**config.mk**
```make
export PLATFORM = ihp-sg13g2
export DESIGN_NAME = spi_slave_oversampled_flat
export DESIGN_NICKNAME = d
export VERILOG_FILES = /design/src/rtl/spi_pkg.sv /design/src/rtl/spi_slave_oversampled_if.sv /design/src/rtl/sync_fifo.sv /design/src/rtl/spi_slave_oversampled.sv /design/src/flat_wrapper.sv
export SDC_FILE = /design/constraint.sdc
export NUM_CORES = 1
export LEC_CHECK = 0
export BUFFER_PORTS_ARGS = -buffer_cell sg13g2_buf_1
export CORE_UTILIZATION = 57
export DETAILED_ROUTE_END_ITERATION = 6
export HOLD_SLACK_MARGIN = 0.08
export PLACE_DENSITY = 0.79
export SLEW_MARGIN = 20
export SYNTH_ARGS = -nofsm -noshare
export SYNTH_HDL_FRONTEND = slang
export SYNTH_HIERARCHICAL = 1
export SYNTH_SLANG_ARGS = --single-unit
```
**constraint.sdc**
```tcl
create_clock -name sys_clk -period 2.7 [get_ports sys_clk]
set_clock_uncertainty 0.15 [all_clocks]
set_input_delay 0.405 -clock sys_clk [delete_from_list [all_inputs] [get_ports sys_clk]]
set_output_delay 0.405 -clock sys_clk [all_outputs]
set_load 0.03 [all_outputs]
```
**src/rtl/spi_pkg.sv**
```systemverilog
// Shared SPI definitions: mode encodings, default geometry and the edge-selection helper
// used by the oversampled slave.
package spi_pkg;

  localparam int unsigned DEFAULT_WORD_W     = 8;
  localparam int unsigned DEFAULT_FIFO_DEPTH = 4;

  // Encoded as {CPOL, CPHA}.
  typedef enum logic [1:0] {
    SPI_MODE0 = 2'b00,
    SPI_MODE1 = 2'b01,
    SPI_MODE2 = 2'b10,
    SPI_MODE3 = 2'b11
  } spi_mode_e;

  typedef enum logic [1:0] {
    FRM_LOCKOUT,
    FRM_IDLE,
    FRM_ACTIVE
  } frame_state_e;

  // Modes 0 and 3 sample on the rising sclk edge; modes 1 and 2 on the falling edge.
  function automatic bit sample_on_rise(spi_mode_e mode);
    return (mode == SPI_MODE0) || (mode == SPI_MODE3);
  endfunction

endpackage

```
**src/rtl/spi_slave_oversampled_if.sv**
```systemverilog
// Pin and stream bundle of the oversampled SPI slave: SPI wires, RX/TX word streams
// and the sticky error flags.
interface spi_slave_oversampled_if
  import spi_pkg::*;
#(
  parameter int WORD_W = DEFAULT_WORD_W
);
  logic              sclk;
  logic              cs_n;
  logic              mosi;
  logic              miso;
  logic              miso_oe;
  logic [WORD_W-1:0] rx_data;
  logic              rx_valid;
  logic              rx_ready;
  logic [WORD_W-1:0] tx_data;
  logic              tx_valid;
  logic              tx_ready;
  logic              rx_overrun;
  logic              tx_underrun;
  logic              frame_err;
  logic              flag_clr;

  modport slave (
    input  sclk, cs_n, mosi, rx_ready, tx_data, tx_valid, flag_clr,
    output miso, miso_oe, rx_data, rx_valid, tx_ready, rx_overrun, tx_underrun, frame_err
  );

  modport master (
    output sclk, cs_n, mosi, rx_ready, tx_data, tx_valid, flag_clr,
    input  miso, miso_oe, rx_data, rx_valid, tx_ready, rx_overrun, tx_underrun, frame_err
  );

endinterface

```
**src/rtl/sync_fifo.sv**
```systemverilog
// Single-clock FIFO. A push into a full FIFO is accepted only alongside a pop; a pop of
// an empty FIFO is ignored, so nothing ever bypasses the storage.
module sync_fifo #(
  parameter int WIDTH = 8,
  parameter int DEPTH = 4
) (
  input  logic             clk,
  input  logic             rst,
  input  logic             push,
  input  logic [WIDTH-1:0] wr_data,
  input  logic             pop,
  output logic [WIDTH-1:0] rd_data,
  output logic             full,
  output logic             empty
);

  localparam int AW = $clog2(DEPTH);
  localparam int CW = AW + 1;

  logic [WIDTH-1:0] mem [DEPTH];
  logic [AW-1:0]    wr_ptr;
  logic [AW-1:0]    rd_ptr;
  logic [CW-1:0]    count;
  logic             do_push;
  logic             do_pop;

  assign empty   = (count == '0);
  assign full    = (count == CW'(DEPTH));
  assign do_pop  = pop & ~empty;
  assign do_push = push & (~full | do_pop);
  assign rd_data = mem[rd_ptr];

  // NOTE: every register written on a clock edge uses <=, so all flops read pre-edge values.
  always_ff @(posedge clk or posedge rst) begin
    if (rst) begin
      wr_ptr <= '0;
      rd_ptr <= '0;
      count  <= '0;
      // NOTE: storage is reset too, so a freshly reset FIFO presents zeros on rd_data.
      for (int i = 0; i < DEPTH; i++) mem[i] <= '0;
    end else begin
      if (do_push) begin
        mem[wr_ptr] <= wr_data;
        wr_ptr      <= wr_ptr + 1'b1;
      end
      if (do_pop) rd_ptr <= rd_ptr + 1'b1;
      case ({do_push, do_pop})
        2'b10:   count <= count + 1'b1;
        2'b01:   count <= count - 1'b1;
        default: ;
      endcase
    end
  end

endmodule

```
**src/rtl/spi_slave_oversampled.sv**
```systemverilog
// SPI slave clocked entirely by sys_clk: sclk/cs_n/mosi are synchronised and sclk edges
// are detected in the system domain; received and transmitted words pass through FIFOs.
module spi_slave_oversampled
  import spi_pkg::*;
#(
  parameter int              WORD_W     = DEFAULT_WORD_W,
  parameter int              FIFO_DEPTH = DEFAULT_FIFO_DEPTH,
  parameter bit              CPOL       = 1'b0,
  parameter bit              CPHA       = 1'b0,
  parameter logic [WORD_W-1:0] TX_IDLE  = '0
) (
  input logic                     sys_clk,
  input logic                     sys_rst,
  spi_slave_oversampled_if.slave  bus
);

  localparam spi_mode_e         MODE        = spi_mode_e'({CPOL, CPHA});
  localparam bit                SAMPLE_RISE = sample_on_rise(MODE);
  localparam int                CNT_W       = $clog2(WORD_W);
  localparam logic [CNT_W-1:0]  LAST_BIT    = CNT_W'(WORD_W - 1);

  logic [1:0]        sclk_sync, cs_sync, mosi_sync, settle;
  logic              sclk_d;
  logic              sclk_s, cs_n_s, mosi_s;
  logic              sample_edge, shift_edge;
  frame_state_e      state, state_nxt;
  logic              frame_start, frame_end, active;
  logic [CNT_W-1:0]  bit_cnt;
  logic [WORD_W-2:0] rx_shift;
  logic [WORD_W-1:0] rx_word, tx_shift, tx_head;
  logic              last_bit, do_sample, do_shift, rx_push, tx_load, tx_shift_en;
  logic              rx_full, rx_empty, tx_full, tx_empty, rx_pop_ok;
  logic              overrun_set, underrun_set, frame_err_set;

  always_ff @(posedge sys_clk or posedge sys_rst) begin
    if (sys_rst) begin
      sclk_sync <= {2{CPOL}};
      sclk_d    <= CPOL;
      cs_sync   <= 2'b11;
      mosi_sync <= 2'b00;
      settle    <= 2'b00;
    end else begin
      sclk_sync <= {sclk_sync[0], bus.sclk};
      sclk_d    <= sclk_sync[1];
      cs_sync   <= {cs_sync[0], bus.cs_n};
      mosi_sync <= {mosi_sync[0], bus.mosi};
      settle    <= {settle[0], 1'b1};
    end
  end

  assign sclk_s      = sclk_sync[1];
  assign cs_n_s      = cs_sync[1];
  assign mosi_s      = mosi_sync[1];
  assign sample_edge = SAMPLE_RISE ? (sclk_s & ~sclk_d) : (~sclk_s & sclk_d);
  assign shift_edge  = SAMPLE_RISE ? (~sclk_s & sclk_d) : (sclk_s & ~sclk_d);

  // After reset the frame logic waits for the synchronised cs_n to be seen high, so a
  // frame interrupted by reset is never resumed.
  always_ff @(posedge sys_clk or posedge sys_rst) begin
    if (sys_rst) state <= FRM_LOCKOUT;
    else         state <= state_nxt;
  end

  always_comb begin
    // NOTE: defaults first so no path through the case leaves an output unassigned (no latch).
    state_nxt   = state;
    frame_start = 1'b0;
    frame_end   = 1'b0;
    case (state)
      FRM_LOCKOUT: if (settle[1] && cs_n_s) state_nxt = FRM_IDLE;
      FRM_IDLE:    if (!cs_n_s) begin
                     state_nxt   = FRM_ACTIVE;
                     frame_start = 1'b1;
                   end
      FRM_ACTIVE:  if (cs_n_s) begin
                     state_nxt = FRM_IDLE;
                     frame_end = 1'b1;
                   end
      default:     state_nxt = FRM_LOCKOUT;
    endcase
  end

  assign active    = (state == FRM_ACTIVE) && !cs_n_s;
  assign do_sample = active & sample_edge;
  assign do_shift  = active & shift_edge;
  assign last_bit  = (bit_cnt == LAST_BIT);
  assign rx_word   = {rx_shift, mosi_s};
  assign rx_push   = do_sample & last_bit;

  // CPHA=0 presents the next MSB at the sample edge that closes a word, so the shift edge
  // right after a wrap (bit_cnt back at 0) must not shift. CPHA=1 loads on that edge instead.
  assign tx_load     = CPHA ? (do_shift && bit_cnt == '0) : (frame_start || rx_push);
  assign tx_shift_en = do_shift && (bit_cnt != '0);

  assign rx_pop_ok     = bus.rx_ready & ~rx_empty;
  assign overrun_set   = rx_push & rx_full & ~rx_pop_ok;
  assign underrun_set  = tx_load & tx_empty;
  assign frame_err_set = frame_end && (bit_cnt != '0);

  always_ff @(posedge sys_clk or posedge sys_rst) begin
    if (sys_rst) begin
      bit_cnt         <= '0;
      rx_shift        <= '0;
      tx_shift        <= '0;
      bus.rx_overrun  <= 1'b0;
      bus.tx_underrun <= 1'b0;
      bus.frame_err   <= 1'b0;
    end else begin
      if (!active)        bit_cnt <= '0;
      else if (do_sample) bit_cnt <= last_bit ? '0 : bit_cnt + 1'b1;
      if (do_sample) rx_shift <= rx_word[WORD_W-2:0];
      if (tx_load)          tx_shift <= tx_empty ? TX_IDLE : tx_head;
      else if (tx_shift_en) tx_shift <= {tx_shift[WORD_W-2:0], 1'b0};
      bus.rx_overrun  <= overrun_set   | (bus.rx_overrun  & ~bus.flag_clr);
      bus.tx_underrun <= underrun_set  | (bus.tx_underrun & ~bus.flag_clr);
      bus.frame_err   <= frame_err_set | (bus.frame_err   & ~bus.flag_clr);
    end
  end

  sync_fifo #(.WIDTH(WORD_W), .DEPTH(FIFO_DEPTH)) u_rx_fifo (
    .clk     (sys_clk),
    .rst     (sys_rst),
    .push    (rx_push),
    .wr_data (rx_word),
    .pop     (bus.rx_ready),
    .rd_data (bus.rx_data),
    .full    (rx_full),
    .empty   (rx_empty)
  );

  sync_fifo #(.WIDTH(WORD_W), .DEPTH(FIFO_DEPTH)) u_tx_fifo (
    .clk     (sys_clk),
    .rst     (sys_rst),
    .push    (bus.tx_valid),
    .wr_data (bus.tx_data),
    .pop     (tx_load),
    .rd_data (tx_head),
    .full    (tx_full),
    .empty   (tx_empty)
  );

  assign bus.miso     = ~cs_n_s & tx_shift[WORD_W-1];
  assign bus.miso_oe  = ~cs_n_s;
  assign bus.rx_valid = ~rx_empty;
  assign bus.tx_ready = ~tx_full;

endmodule
```
**src/flat_wrapper.sv**
```systemverilog
// flat-port wrapper written by rule: the top's interface ports become plain ports
module spi_slave_oversampled_flat import spi_pkg::*;
#(
  parameter int              WORD_W     = DEFAULT_WORD_W,
  parameter int              FIFO_DEPTH = DEFAULT_FIFO_DEPTH,
  parameter bit              CPOL       = 1'b0,
  parameter bit              CPHA       = 1'b0,
  parameter logic [WORD_W-1:0] TX_IDLE  = '0
)
  (sys_clk, sys_rst, bus_sclk, bus_cs_n, bus_mosi, bus_rx_ready, bus_tx_data, bus_tx_valid, bus_flag_clr, bus_miso, bus_miso_oe, bus_rx_data, bus_rx_valid, bus_tx_ready, bus_rx_overrun, bus_tx_underrun, bus_frame_err);
  spi_slave_oversampled_if #(.WORD_W(WORD_W)) bus_i ();
  input logic sys_clk;
  input logic sys_rst;
  input wire logic [$bits(bus_i.sclk)-1:0] bus_sclk;
  input wire logic [$bits(bus_i.cs_n)-1:0] bus_cs_n;
  input wire logic [$bits(bus_i.mosi)-1:0] bus_mosi;
  input wire logic [$bits(bus_i.rx_ready)-1:0] bus_rx_ready;
  input wire logic [$bits(bus_i.tx_data)-1:0] bus_tx_data;
  input wire logic [$bits(bus_i.tx_valid)-1:0] bus_tx_valid;
  input wire logic [$bits(bus_i.flag_clr)-1:0] bus_flag_clr;
  output wire logic [$bits(bus_i.miso)-1:0] bus_miso;
  output wire logic [$bits(bus_i.miso_oe)-1:0] bus_miso_oe;
  output wire logic [$bits(bus_i.rx_data)-1:0] bus_rx_data;
  output wire logic [$bits(bus_i.rx_valid)-1:0] bus_rx_valid;
  output wire logic [$bits(bus_i.tx_ready)-1:0] bus_tx_ready;
  output wire logic [$bits(bus_i.rx_overrun)-1:0] bus_rx_overrun;
  output wire logic [$bits(bus_i.tx_underrun)-1:0] bus_tx_underrun;
  output wire logic [$bits(bus_i.frame_err)-1:0] bus_frame_err;
  assign bus_i.sclk = bus_sclk;
  assign bus_i.cs_n = bus_cs_n;
  assign bus_i.mosi = bus_mosi;
  assign bus_i.rx_ready = bus_rx_ready;
  assign bus_i.tx_data = bus_tx_data;
  assign bus_i.tx_valid = bus_tx_valid;
  assign bus_i.flag_clr = bus_flag_clr;
  assign bus_miso = bus_i.miso;
  assign bus_miso_oe = bus_i.miso_oe;
  assign bus_rx_data = bus_i.rx_data;
  assign bus_rx_valid = bus_i.rx_valid;
  assign bus_tx_ready = bus_i.tx_ready;
  assign bus_rx_overrun = bus_i.rx_overrun;
  assign bus_tx_underrun = bus_i.tx_underrun;
  assign bus_frame_err = bus_i.frame_err;
  spi_slave_oversampled #(.WORD_W(WORD_W), .FIFO_DEPTH(FIFO_DEPTH), .CPOL(CPOL), .CPHA(CPHA), .TX_IDLE(TX_IDLE)) u_core (.sys_clk(sys_clk), .sys_rst(sys_rst), .bus(bus_i));
endmodule
```
==> results of run 1 <==
power by group through the flow:
stage / clock (W) / combinational (W) / sequential, W
3_5_place_dp: 0 / 0.000939 / 0.00293
3_3_place_gp: 0 / 0.000921 / 0.00292
6_report: 0.000817 / 0.000942 / 0.00290
5_1_grt: 0.000899 / 0.00102 / 0.00294
4_1_cts: 0.000839 / 0.000949 / 0.00291
2_1_floorplan: 0 / 0.000866 / 0.00285
synth_stat cells:
master      n
o21ai_1     8
a22oi_1     2
buf_16      1
and2_1      6
or4_1       1
nor2b_1    17
a21oi_1     6
nand4_1     3
buf_4       4
nand2_1     9
mux4_1     16
nand2_2     2
or4_2       1
or2_1       2
buf_1       3
nor2b_2     3
nor4_1      1
nor4_2      2
buf_8       6
dfrbpq_1  110
nand3_1     5
nand3b_1    4
a21oi_2     2
xnor2_1     8
mux2_1     84
nor2_2      2
inv_1      19
and4_1      4
a21o_1      1
tiehi       1
nor3_1      8
xor2_1      5
buf_2       4
nor3_2      1
and3_1      2
nand2b_1    3
nor2_1     11
sequential cells by signal (all words and copies together), names as in the netlist:
signal and flops:
u_core/u_rx_fifo/rd_ptr 2, u_core/u_tx_fifo/count 3, u_core/bus.frame_err 1, u_core/u_rx_fifo/count 3, u_core/state 2, u_core/u_tx_fifo/mem 32
u_core/mosi_sync 2, u_core/bit_cnt 3, u_core/u_tx_fifo/rd_ptr 2, u_core/u_rx_fifo/mem 32, u_core/cs_sync 2, u_core/settle 2
u_core/u_rx_fifo/wr_ptr 2, u_core/sclk_sync 2, u_core/bus.tx_underrun 1, u_core/sclk_d 1, u_core/tx_shift 8, u_core/u_tx_fifo/wr_ptr 2
u_core/bus.rx_overrun 1, u_core/rx_shift 7
through the flow:
| stage | worst slack [ns] | power (W) | hold WS [ns] | cells | utilization |
|---|---|---|---|---|---|
| floorplan | 0.9164 | 0.003720 | 0.03358 | 367 | - |
| global placement | 0.9005 | 0.003839 | 0.03668 | 407 | 0.5906 |
| detailed placement | 0.8379 | 0.003870 | 0.03504 | 407 | 0.5906 |
| CTS | 0.7702 | 0.004695 | 0.1003 | 433 | 0.6235 |
| global route | 0.6929 | 0.004856 | 0.1167 | 433 | 0.6235 |
| finish | 0.7753 | 0.004660 | 0.1013 | 433 | 0.6235 |
per-layer routing:
layer / track usage / vias to the layer above
Metal1: - / 1532
Metal5: 0 / -
Metal2: 0.1838 / 1267
Metal3: 0.09667 / 39
Metal4: 0 / 0
logic make-up after synthesis:
family | count (synthesis)
AO/OA/AOI/OAI | 19
flip-flops | 110
XOR/XNOR | 13
multiplexers | 100
AND/OR/NAND/NOR | 87
other | 1
buffers and inverters | 37
area by class of cell:
cell class,count,area (µm²)
tie,1,7.258
clock buffer,17,391.9
inverter,19,103.4
sequential,110,5389
timing repair buffer,65,535.2
fill,717,5929
clock inverter,2,10.89
multi-input combinational,219,3380
path summary, 6_finish.rpt:
kind / endpoint / slack (ns) / cells after the start
worst max register to register: u_core/u_rx_fifo/mem[0] / 0.85 / 7
min in group asynchronous: u_core/u_tx_fifo/mem[31] / 0.24 / 2
worst min-delay path: u_core/sclk_d / 0.10 / 0
worst min register to register: u_core/sclk_d / 0.10 / 0
max in group asynchronous: u_core/u_rx_fifo/mem[15] / 1.59 / 4
worst max-delay path: bus_rx_data[6] / 0.78 / 3
==> impl_results.md, run 1 <==
* Inserted tap cell count at 0
* Detailed-routed wire length on Metal3 at 4987 µm
* Largest area contributor in the synthesized netlist: dfrbpq_1
* Residual overflow from global routing at 0
* Number of core rows at 33
* Critical path peak fanout at 8
* Parity-gate share of the synthesized area counting xor and xnor cells at 0.02055
* Wire length after detailed routing at 12360 µm
* Internal power consumption at 0.003801 W
* Critical path, cell by cell: buf_1 > mux4_1 > buf_1
* Ratio of cells with drive above 1 in the final layout at 0.06928
* Clock transition at the registers of the reported paths at 0.04 ns
* Routability-driven placement congestion ratio at 0.4546
* Cell Area, Placed at 9301 µm²
* Share of the clock period used by the worst path at 0.7129
* Port bufs at 30
* Vias in the first global route at 3096
* Starting DRC count in detailed routing at 98
* Path type of the worst setup path: flop to output pin
* Total routing resource utilization after global routing at 0.06756
* FF-to-FF Start: u_core/state[0]
* Sum of routed wire segments on Metal2 at 7185 µm
* Yosys top cell area share at 0.5868
* Vias at 2838
* DRT antenna net count at 0
* Highest signal layer in the routed design: Metal4
* HP Start: u_core/sclk_sync[1]
* Share of total power in combinational logic at 0.202
* Final hold violation count at 0
* Clk Tree Root Cell: buf_4
* Flop and latch count out of synthesis at 110
* Cell area power density at 474.7 nW/µm²
* Largest net degree at the start of global routing at 17
* Critical path's slowest cell: buf_1
* CP Data Required Time at 2.14 ns
* Share of cell area taken by muxes after synthesis at 0.2324
* Part of the power in registers at 0.623
* Number of different library cells in the post-synthesis netlist at 37
* Effective utilization at floorplan at 0.5831
* Pins over their fanout limit at 1
* Compound-cell area share of the yosys netlist at 0.02074
* Average routed wire per standard cell at 28.54 µm
* Max Clk Rate at 519.6 MHz
* Synthesized-area fraction occupied by and/or/nand/nor cells at 0.09445
* Post-route DRC at 0
* Post-CTS Setup Bufs at 0
* Clock tree from TritonCTS: built
* Share of the yosys chip area belonging to registers at 0.5868
* Max clock buf depth at 2
* Final Setup Violations at 0
* Clock buffers created by TritonCTS at 17
* Hold Path Class: flop to flop
* Core Box Area at 15750 µm²
* Slew Limit Fails at 0
* Net count after synthesis at 383
* Leading cell types by total area after synthesis: dfrbpq_1, mux2_1, mux4_1
* Net load switching power at 0.0008593 W
* Number of warnings printed during yosys synthesis at 6
* I/O Pins at 31
* Average cell area after synthesis at 25.02 µm²
* Highest cell delay on the worst timing path at 0.36 ns
* Cell count after synthesis at 367
* Max-cap check violation count at 0
* Sinks on the clock net at 110
* Relative slew slack at 0.8289
* Metal4 routed wirelength at 184 µm
* Most used cells in the layout excluding fill and tap cells: dfrbpq_1, mux2_1, buf_1, inv_1, nor2b_1
* Post-synthesis instance area at 9183 µm²
* # nets final at 449
* Hold-fix buffers at CTS at 7
* Number of antenna diodes at 0
* Worst-case vdd ir drop at 5.609 mV
* Die width at 161.9 µm
* Post-cts repair resize count at 0
* Layout Area Growth over Synthesis at 6.916%
* Die extent in y at 161.9 µm
* DPL Wire Length at 9240 µm
* Arrival time at the worst endpoint at 1.37 ns
* Worst setup SP type: flop
* Violated checks: fanout limit
* Post-DR vias/cell at 6.554
* Final cell area excluding filler cells at 9818 µm²
* Outcome: complete, but fails checks
* Source of the critical timing path: u_core/u_rx_fifo/rd_ptr[0]
* Cell repeated most along the worst path: buf_1
* Post-route minimum period at 1.925 ns
* Most common cell after layout, fill and taps aside: dfrbpq_1
* Dominant combinational cell family by area after synthesis: multiplexers
* H-Tree Depth at 4
* Share of power burned in the clock network at 0.175
* Net Sw Frac at 0.1844
* Global-route wire length before repair at 20350 µm
* Kind of cell adding the most delay to the critical path: buffers and inverters
* Leakage power of the design at 437.5 nW
* Number of antenna violations at the first check in global routing at 0
* Buffer and inverter count on the worst path at 2
* Clock latency at the later pin of the worst-skew pair at 0.34 ns
* 1st-pass router iterations at 4
* Die ar. at 26220 µm²
* Post-Route Setup TNS at 0 ns
* Slew @ Worst Pin at 0.4290 ns
* Unrepaired setup endpoints after global routing: no
* Critical Path Sink Type: output pin
(Power assumes the default switching activity.)
==> run 2: changes to the inputs <==
--- a/config.mk
+++ b/config.mk
@@ -6,10 +6,10 @@
 export NUM_CORES = 1
 export LEC_CHECK = 0
 export BUFFER_PORTS_ARGS = -buffer_cell sg13g2_buf_1
-export CORE_UTILIZATION = 57
+export CORE_UTILIZATION = 54
 export DETAILED_ROUTE_END_ITERATION = 6
 export HOLD_SLACK_MARGIN = 0.08
-export PLACE_DENSITY = 0.79
+export PLACE_DENSITY = 0.78
 export SLEW_MARGIN = 20
 export SYNTH_ARGS = -nofsm -noshare
 export SYNTH_HDL_FRONTEND = slang
==> constraint.sdc (replaced) <==
create_clock -name sys_clk -period 1.7 [get_ports sys_clk]
set_clock_uncertainty 0.15 [all_clocks]
set_input_delay 0.255 -clock sys_clk [delete_from_list [all_inputs] [get_ports sys_clk]]
set_output_delay 0.255 -clock sys_clk [all_outputs]
set_load 0.03 [all_outputs]
==> run 2 against run 1 <==
  * The run still ends with fanout limit unresolved
  * Register-to-register slack got worse by 0.75 ns
  * Critical path depth did not move
  * Routed wire length rose by 3.6%
  * Die area rose by 4.3%
  * Largest power group unchanged
  * Global-route usage rose by 0.061 points
  * Via count rose by 4.0%
  * Sequential power rose by 60%
  * Combinational power rose by 62%
  * First-iteration DRC count rose by 16%
  * Count of clock-buffer cells in the layout did not move
  * Final cell count rose by 5.8%
  * Total power rose by 60%
==> impl_results.md, run 2 (synthesis results as in run 1) <==
* Critical path peak fanout at 8 (unchanged)
* Unrepaired setup endpoints after global routing: no
* Outcome: complete, but fails checks
* Ratio of cells with drive above 1 in the final layout at 0.09825 (+0.02897)
* Die extent in y at 165.4 µm (+2.1%)
* Port bufs at 30 (unchanged)
* Filler-free cell count of the finished design at 458 (+5.8%)
* Final hold violation count at 0 (unchanged)
* H-Tree Depth at 4 (unchanged)
* Clk Tree Root Cell: buf_4
* Path type of the worst setup path: flop to output pin
* Die ar. at 27360 µm² (+4.3%)
* Total routing resource utilization after global routing at 0.06817 (+0.0006087)
* Slew Limit Fails at 0 (unchanged)
* CP Data Required Time at 1.29 ns (-0.85 ns)
* Vias in the first global route at 3214 (+3.8%)
* Relative slew slack at 0.8101 (-0.01883)
* Most used cells in the layout excluding fill and tap cells: dfrbpq_1, mux2_1, buf_1, inv_1, dlygate4sd3_1
* Number of antenna diodes at 0 (unchanged)
* Vias at 2952 (+4.0%)
* Layout Area Growth over Synthesis at 10.55%
* Number of core rows at 34 (+3.0%)
* Sinks on the clock net at 110 (unchanged)
* Clock tree from TritonCTS: built
* Cell area power density at 734.2 nW/µm² (+55%)
* Cell depth of the worst min-delay path at 0 (unchanged)
* Worst setup SP type: flop
* Critical Path Sink Type: output pin
* Number of antenna violations at the first check in global routing at 0 (unchanged)
* Average routed wire per standard cell at 27.94 µm (-2.1%)
* Arrival time at the worst endpoint at 1.20 ns (-0.17 ns)
* # nets final at 474 (+5.6%)
* FF-to-FF Start: u_core/state[1]
* Clock latency at the later pin of the worst-skew pair at 0.34 ns (about the same)
* Largest regs: u_core/u_rx_fifo/mem: 32 flops, u_core/u_tx_fifo/mem: 32 flops, u_core/tx_shift: 8 flops
* HP Start: u_core/sclk_sync[1]
* Largest net degree at the start of global routing at 17 (unchanged)
* Inserted tap cell count at 0 (unchanged)
* Clock buffers created by TritonCTS at 17 (unchanged)
* Final Setup Violations at 0 (unchanged)
* 1st-pass router iterations at 4 (unchanged)
* Final cell area excluding filler cells at 10150 µm² (+3.4%)
* Clock transition at the registers of the reported paths at 0.04 ns (about the same)
* Max-cap check violation count at 0 (unchanged)
* DRT antenna net count at 0 (unchanged)
* Cell Area, Placed at 9413 µm² (+1.2%)
* Max clock buf depth at 2 (unchanged)
* Post-DR vias/cell at 6.445 (-1.7%)
* Share of the clock period used by the worst path at 0.9414
* Routability-driven placement congestion ratio at 0.4700 (+3.4%)
* Worst reg2reg path depth at 8 (+1)
* Wire length after detailed routing at 12800 µm (+3.6%)
* # fillers at 776 (+8.2%)
* Post-Route Setup TNS at 0 ns (unchanged)
* Post-route minimum period at 1.600 ns
* Worst-case vdd ir drop at 7.832 mV (+40%)
* Effective utilization at floorplan at 0.5493 (-0.03386)
* Violated checks: fanout limit
* Placed instance count at 419 (+2.9%)
* Starting DRC count in detailed routing at 114 (+16%)
* I/O Pins at 31 (unchanged)
* Endpoint with the worst hold slack: u_core/sclk_d
* Max Clk Rate at 624.8 MHz
* Hold Path Class: flop to flop
* Core Box Area at 16720 µm² (+6.2%)
* Leakage power of the design at 483.5 nW (+11%)
* RR Endpoint: u_core/u_tx_fifo/mem[9]
* Die width at 165.4 µm (+2.1%)
* Global-route wire length before repair at 20920 µm (+2.8%)
* DPL Wire Length at 9209 µm (-0.33%)
* Pins over their fanout limit at 1 (unchanged)
* Residual overflow from global routing at 0 (unchanged)
* Post-route DRC at 0 (unchanged)
* Most common cell after layout, fill and taps aside: dfrbpq_1
* Register-to-register setup slack at 0.1 ns (-0.75 ns)
* Slew @ Worst Pin at 0.4762 ns (+0.04722 ns)
[run 2: worst max-delay path, stage by stage, from the launching register on]
cell and delay [ns]:
dfrbpq_1 0.20, buf_2 0.22, mux4_1 0.29, buf_1 0.15
[run 2: how the worst max path moves through the flow]
stage	cells after the start	startpoint	endpoint	slack [ns]
final	3	u_core/u_rx_fifo/rd_ptr[0]	bus_rx_data[4]	0.1
after global routing	8	u_core/state[1]	u_core/u_tx_fifo/mem[17]	0.02
after CTS	7	u_core/sclk_d	u_core/u_rx_fifo/mem[23]	0.003
after detailed placement	7	u_core/bit_cnt[0]	u_core/u_rx_fifo/mem[18]	0.002
after global placement	7	u_core/sclk_d	u_core/u_rx_fifo/mem[17]	0.07
after floorplan	11	u_core/cs_sync[1]	u_core/u_tx_fifo/mem[16]	0.002
[run 2: power by group]
part | internal [W] | switching, W | total, W
logic | 0.00102 | 0.000503 | 0.00153
clock network | 0.000714 | 0.000583 | 0.00130
registers | 0.00433 | 0.000299 | 0.00463
total | 0.00607 | 0.00139 | 0.00745
[run 2: cell type report]
class / count / area [µm²] / area share
inverters: 19 / 103.4 / 0.01019
tie cells: 1 / 7.258 / 0.0007149
clock inverters: 2 / 10.89 / 0.001072
multi-input cells: 219 / 3382 / 0.3332
flip-flops and latches: 110 / 5391 / 0.5310
repair buffers: 90 / 865.5 / 0.08525
clock buffers: 17 / 391.9 / 0.03861
[run 2: metal layers]
metal | up-vias | share of wire | wire length, µm | track usage
Metal5 | - | 0.00047 | 6 | 0
Metal4 | 2 | 0.014 | 173 | 0
Metal3 | 33 | 0.43 | 5495 | 0.1029
Metal2 | 1334 | 0.56 | 7121 | 0.1778
Metal1 | 1583 | - | - | -
[run 2: what timing repair did]
item,CTS,global route
endpoints found under the setup margin,0,54
hold buffers,18,0
setup buffers,0,2
endpoints found under the hold margin,47,0
resized for setup,0,4
[run 2: stage by stage]
step	hold WS (ns)	power, W	util	worst slack, ns
2_1_floorplan	0.03357	0.005911	-	0.002020
3_3_place_gp	0.03473	0.006117	0.5631	0.07497
3_5_place_dp	0.03572	0.006173	0.5631	0.001822
4_1_cts	0.09998	0.007488	0.6047	0.003008
5_1_grt	0.1042	0.007737	0.6072	0.02422
6_report	0.09967	0.007453	0.6072	0.09957
==> run 3: changes to the inputs <==
--- a/config.mk
+++ b/config.mk
@@ -5,6 +5,7 @@
 export SDC_FILE = /design/constraint.sdc
 export NUM_CORES = 1
 export LEC_CHECK = 0
+export ABC_AREA = 1
 export BUFFER_PORTS_ARGS = -buffer_cell sg13g2_buf_1
 export CORE_UTILIZATION = 54
 export DETAILED_ROUTE_END_ITERATION = 6
==> run 3 against run 2 <==
  * The run still ends with fanout limit unresolved
  * Worst setup slack better by 0.014 ns
  * Utilization is 0.51 points higher
  * Final area is 0.84% higher
  * Die area is 0.29% higher
  * Sequential power hardly changed
  * Via count is 32% higher
==> impl_results.md, run 3 <==
* Outcome: complete, but fails checks
* Violated checks: fanout limit
* Source of the critical timing path: u_core/u_rx_fifo/rd_ptr[0]
* Layout Area Growth over Synthesis at 11.06%
* Die width at 165.6 µm (+0.15%)
* Worst-case vdd ir drop at 33.15 mV (+320%)
* Most common cell after layout, fill and taps aside: nand2_1
* Critical Path Sink Type: output pin
* Net load switching power at 0.001845 W (+33%)
* Leading cell types by total area after synthesis: dfrbpq_1, nand2_1, o21ai_1
* Register Area at 5389 µm² (about the same)
* Final hold violation count at 0 (unchanged)
* Cell area power density at 731.1 nW/µm² (-0.42%)
* Largest regs: u_core/u_rx_fifo/mem: 32 flops, u_core/u_tx_fifo/mem: 32 flops, u_core/tx_shift: 8 flops
* Cell Area, Placed at 9500 µm² (+0.93%)
* Vias at 3906 (+32%)
* Share of total power in combinational logic at 0.210 (+0.005)
* # nets final at 664 (+40%)
* Synth cell count leaders: nand2_1, dfrbpq_1, o21ai_1
* Die extent in y at 165.6 µm (+0.15%)
* Sinks on the clock net at 110 (unchanged)
* HP Start: bus_rx_ready
* Synth Flop Type: dfrbpq_1
* Critical path peak fanout at 8 (unchanged)
* Average routed wire per standard cell at 21.78 µm (-22%)
* Share of the yosys chip area belonging to registers at 0.5847 (-0.002161)
* Die ar. at 27440 µm² (+0.29%)
* Final Setup Violations at 0 (unchanged)
* Inserted tap cell count at 0 (unchanged)
* Post-DR vias/cell at 6.028 (-6.5%)
* 1st-pass router iterations at 4 (unchanged)
* Overall Power at 0.007484 W (+0.42%)
* Core Box Area at 16720 µm² (unchanged)
* Flop and latch count out of synthesis at 110 (unchanged)
* Cell count after synthesis at 550 (+50%)
* Net Sw Frac at 0.2464 (+0.06059)
* Part of the power in registers at 0.617 (-0.004)
* Clock tree from TritonCTS: built
* Final worst hold slack at 0.08709 ns (-0.01258 ns)
* Wire length after detailed routing at 14110 µm (+10%)
* Net count after synthesis at 566 (+48%)
* Largest area contributor in the synthesized netlist: dfrbpq_1
* Max clock buf depth at 2 (unchanged)
* Number of different library cells in the post-synthesis netlist at 26 (-30%)
* Most used cells in the layout excluding fill and tap cells: nand2_1, dfrbpq_1, o21ai_1, buf_1, inv_1
* CP Data Required Time at 1.29 ns (about the same)
* Port bufs at 30 (unchanged)
* Global-route wire length before repair at 23620 µm (+13%)
* Total routing resource utilization after global routing at 0.07184 (+0.003679)
* Relative slew slack at 0.9044 (+0.09437)
* Largest net degree at the start of global routing at 17 (unchanged)
* DPL Wire Length at 10760 µm (+17%)
* Share of the clock period used by the worst path at 0.9331 (-0.008343)
* I/O Pins at 31 (unchanged)
* Post-route minimum period at 1.586 ns (-0.01418 ns)
* Slew @ Worst Pin at 0.2396 ns (-0.2366 ns)
* Post-route DRC at 0 (unchanged)
* Ratio of cells with drive above 1 in the final layout at 0.08488 (-0.01338)
* Leakage power of the design at 464.2 nW (-4.0%)
* FF-to-FF Start: u_core/state[1]
* Yosys top cell area share at 0.5847 (-0.002161)
* Share of power burned in the clock network at 0.173 (about the same)
* Starting DRC count in detailed routing at 214 (+88%)
* Max Clk Rate at 630.4 MHz (+0.89%)
* Max-cap check violation count at 0 (unchanged)
* Number of antenna diodes at 0 (unchanged)
* Number of warnings printed during yosys synthesis at 6 (unchanged)
* Number of core rows at 34 (unchanged)
* Internal power consumption at 0.005639 W (-7.1%)
* Routability-driven placement congestion ratio at 0.4817 (+2.5%)
* Vias in the first global route at 3922 (+22%)
* Clock transition at the registers of the reported paths at 0.04 ns (about the same)
* H-Tree Depth at 4 (unchanged)
* DRT antenna net count at 0 (unchanged)
* Worst setup SP type: flop
* Clock latency at the later pin of the worst-skew pair at 0.34 ns (about the same)
* Effective utilization at floorplan at 0.5513 (+0.002062)
* Post-synthesis instance area at 9217 µm² (+0.38%)
* Average cell area after synthesis at 16.76 µm² (-33%)
* Clock buffers created by TritonCTS at 17 (unchanged)
* Most frequent cell after synthesis: nand2_1
* Number of antenna violations at the first check in global routing at 0 (unchanged)
* Hold Path Class: input port to flop
* Arrival time at the worst endpoint at 1.18 ns (-0.02 ns)
* Area taken by multi-input logic gates at 3166 µm² (-6.4%)
* Clk Tree Root Cell: buf_4
* Final core utilization at 0.6123 (+0.005101)
* Path type of the worst setup path: flop to output pin
* Slew Limit Fails at 0 (unchanged)
* Pins over their fanout limit at 1 (unchanged)
* Residual overflow from global routing at 0 (unchanged)
* Final cell area excluding filler cells at 10240 µm² (+0.84%)
* # fillers at 839 (+8.1%)
==> run 3: routing by layer <==
layer,GRT usage,wire length [µm],up-vias
Metal1,-,-,2076
Metal2,0.1946,7980,1750
Metal3,0.1039,5683,80
Metal4,0,446,0
Metal5,0,0,-
==> run 3: area by class of cell <==
type,count,area share
Sequential cell,110,0.5264
Inverter,57,0.03350
Timing Repair Buffer,100,0.09075
Tie cell,1,0.0007090
Multi-Input combinational cell,361,0.3093
Clock buffer,17,0.03828
Clock inverter,2,0.001063
==> run 3: timing repair <==
item | CTS | global route
hold buffers | 18 | 0
gates resized for setup | 0 | 11
hold endpoints to repair | 44 | 0
endpoints found under the setup margin | 0 | 52
setup buffers | 0 | 2
==> run 3: worst max-delay path, cell delays in order, from the launching register on <==
cell and delay [ns]:
dfrbpq_1 0.26, inv_2 0.07, buf_1 0.16, nand2_1 0.07, a22oi_1 0.11, buf_1 0.17
==> run 3: logic make-up after synthesis <==
kind of cell	share of synthesized area
compound gates	0.1277
xor+xnor	0.01575
buf+inv	0.07186
flops	0.5847
mux	0.009843
other cells	0.0007875
simple gates	0.1894
==> run 3: final timing paths <==
check,to,slack (ns),cells after the start
setup / recovery,bus_rx_data[6],0.11,5
hold / removal,u_core/bus.rx_overrun,0.09,4
setup reg to reg,u_core/u_tx_fifo/mem[31],0.15,12
hold reg to reg,u_core/u_tx_fifo/wr_ptr[0],0.14,1
max in group asynchronous,u_core/u_rx_fifo/mem[25],0.83,4
min in group asynchronous,u_core/u_rx_fifo/mem[5],0.13,2
==> run 3: metrics by stage <==
step	worst slack, ns	TNS [ns]	instances
final	0.1137	0	648
after global routing	-0.001828	-0.001828	648
after CTS	0.05911	0	646
after detailed placement	0.08909	0	609
after global placement	0.1944	0	609
after floorplan	0.07632	0	550
==> run 3: power by group through the flow <==
| stage | clock network [W] | registers (W) | logic, W |
|---|---|---|---|
| global route | 0.00141 | 0.00466 | 0.00179 |
| CTS | 0.00133 | 0.00461 | 0.00155 |
| finish | 0.00130 | 0.00462 | 0.00157 |
| floorplan | 0 | 0.00455 | 0.00123 |
| detailed placement | 0 | 0.00465 | 0.00152 |
| global placement | 0 | 0.00463 | 0.00146 |
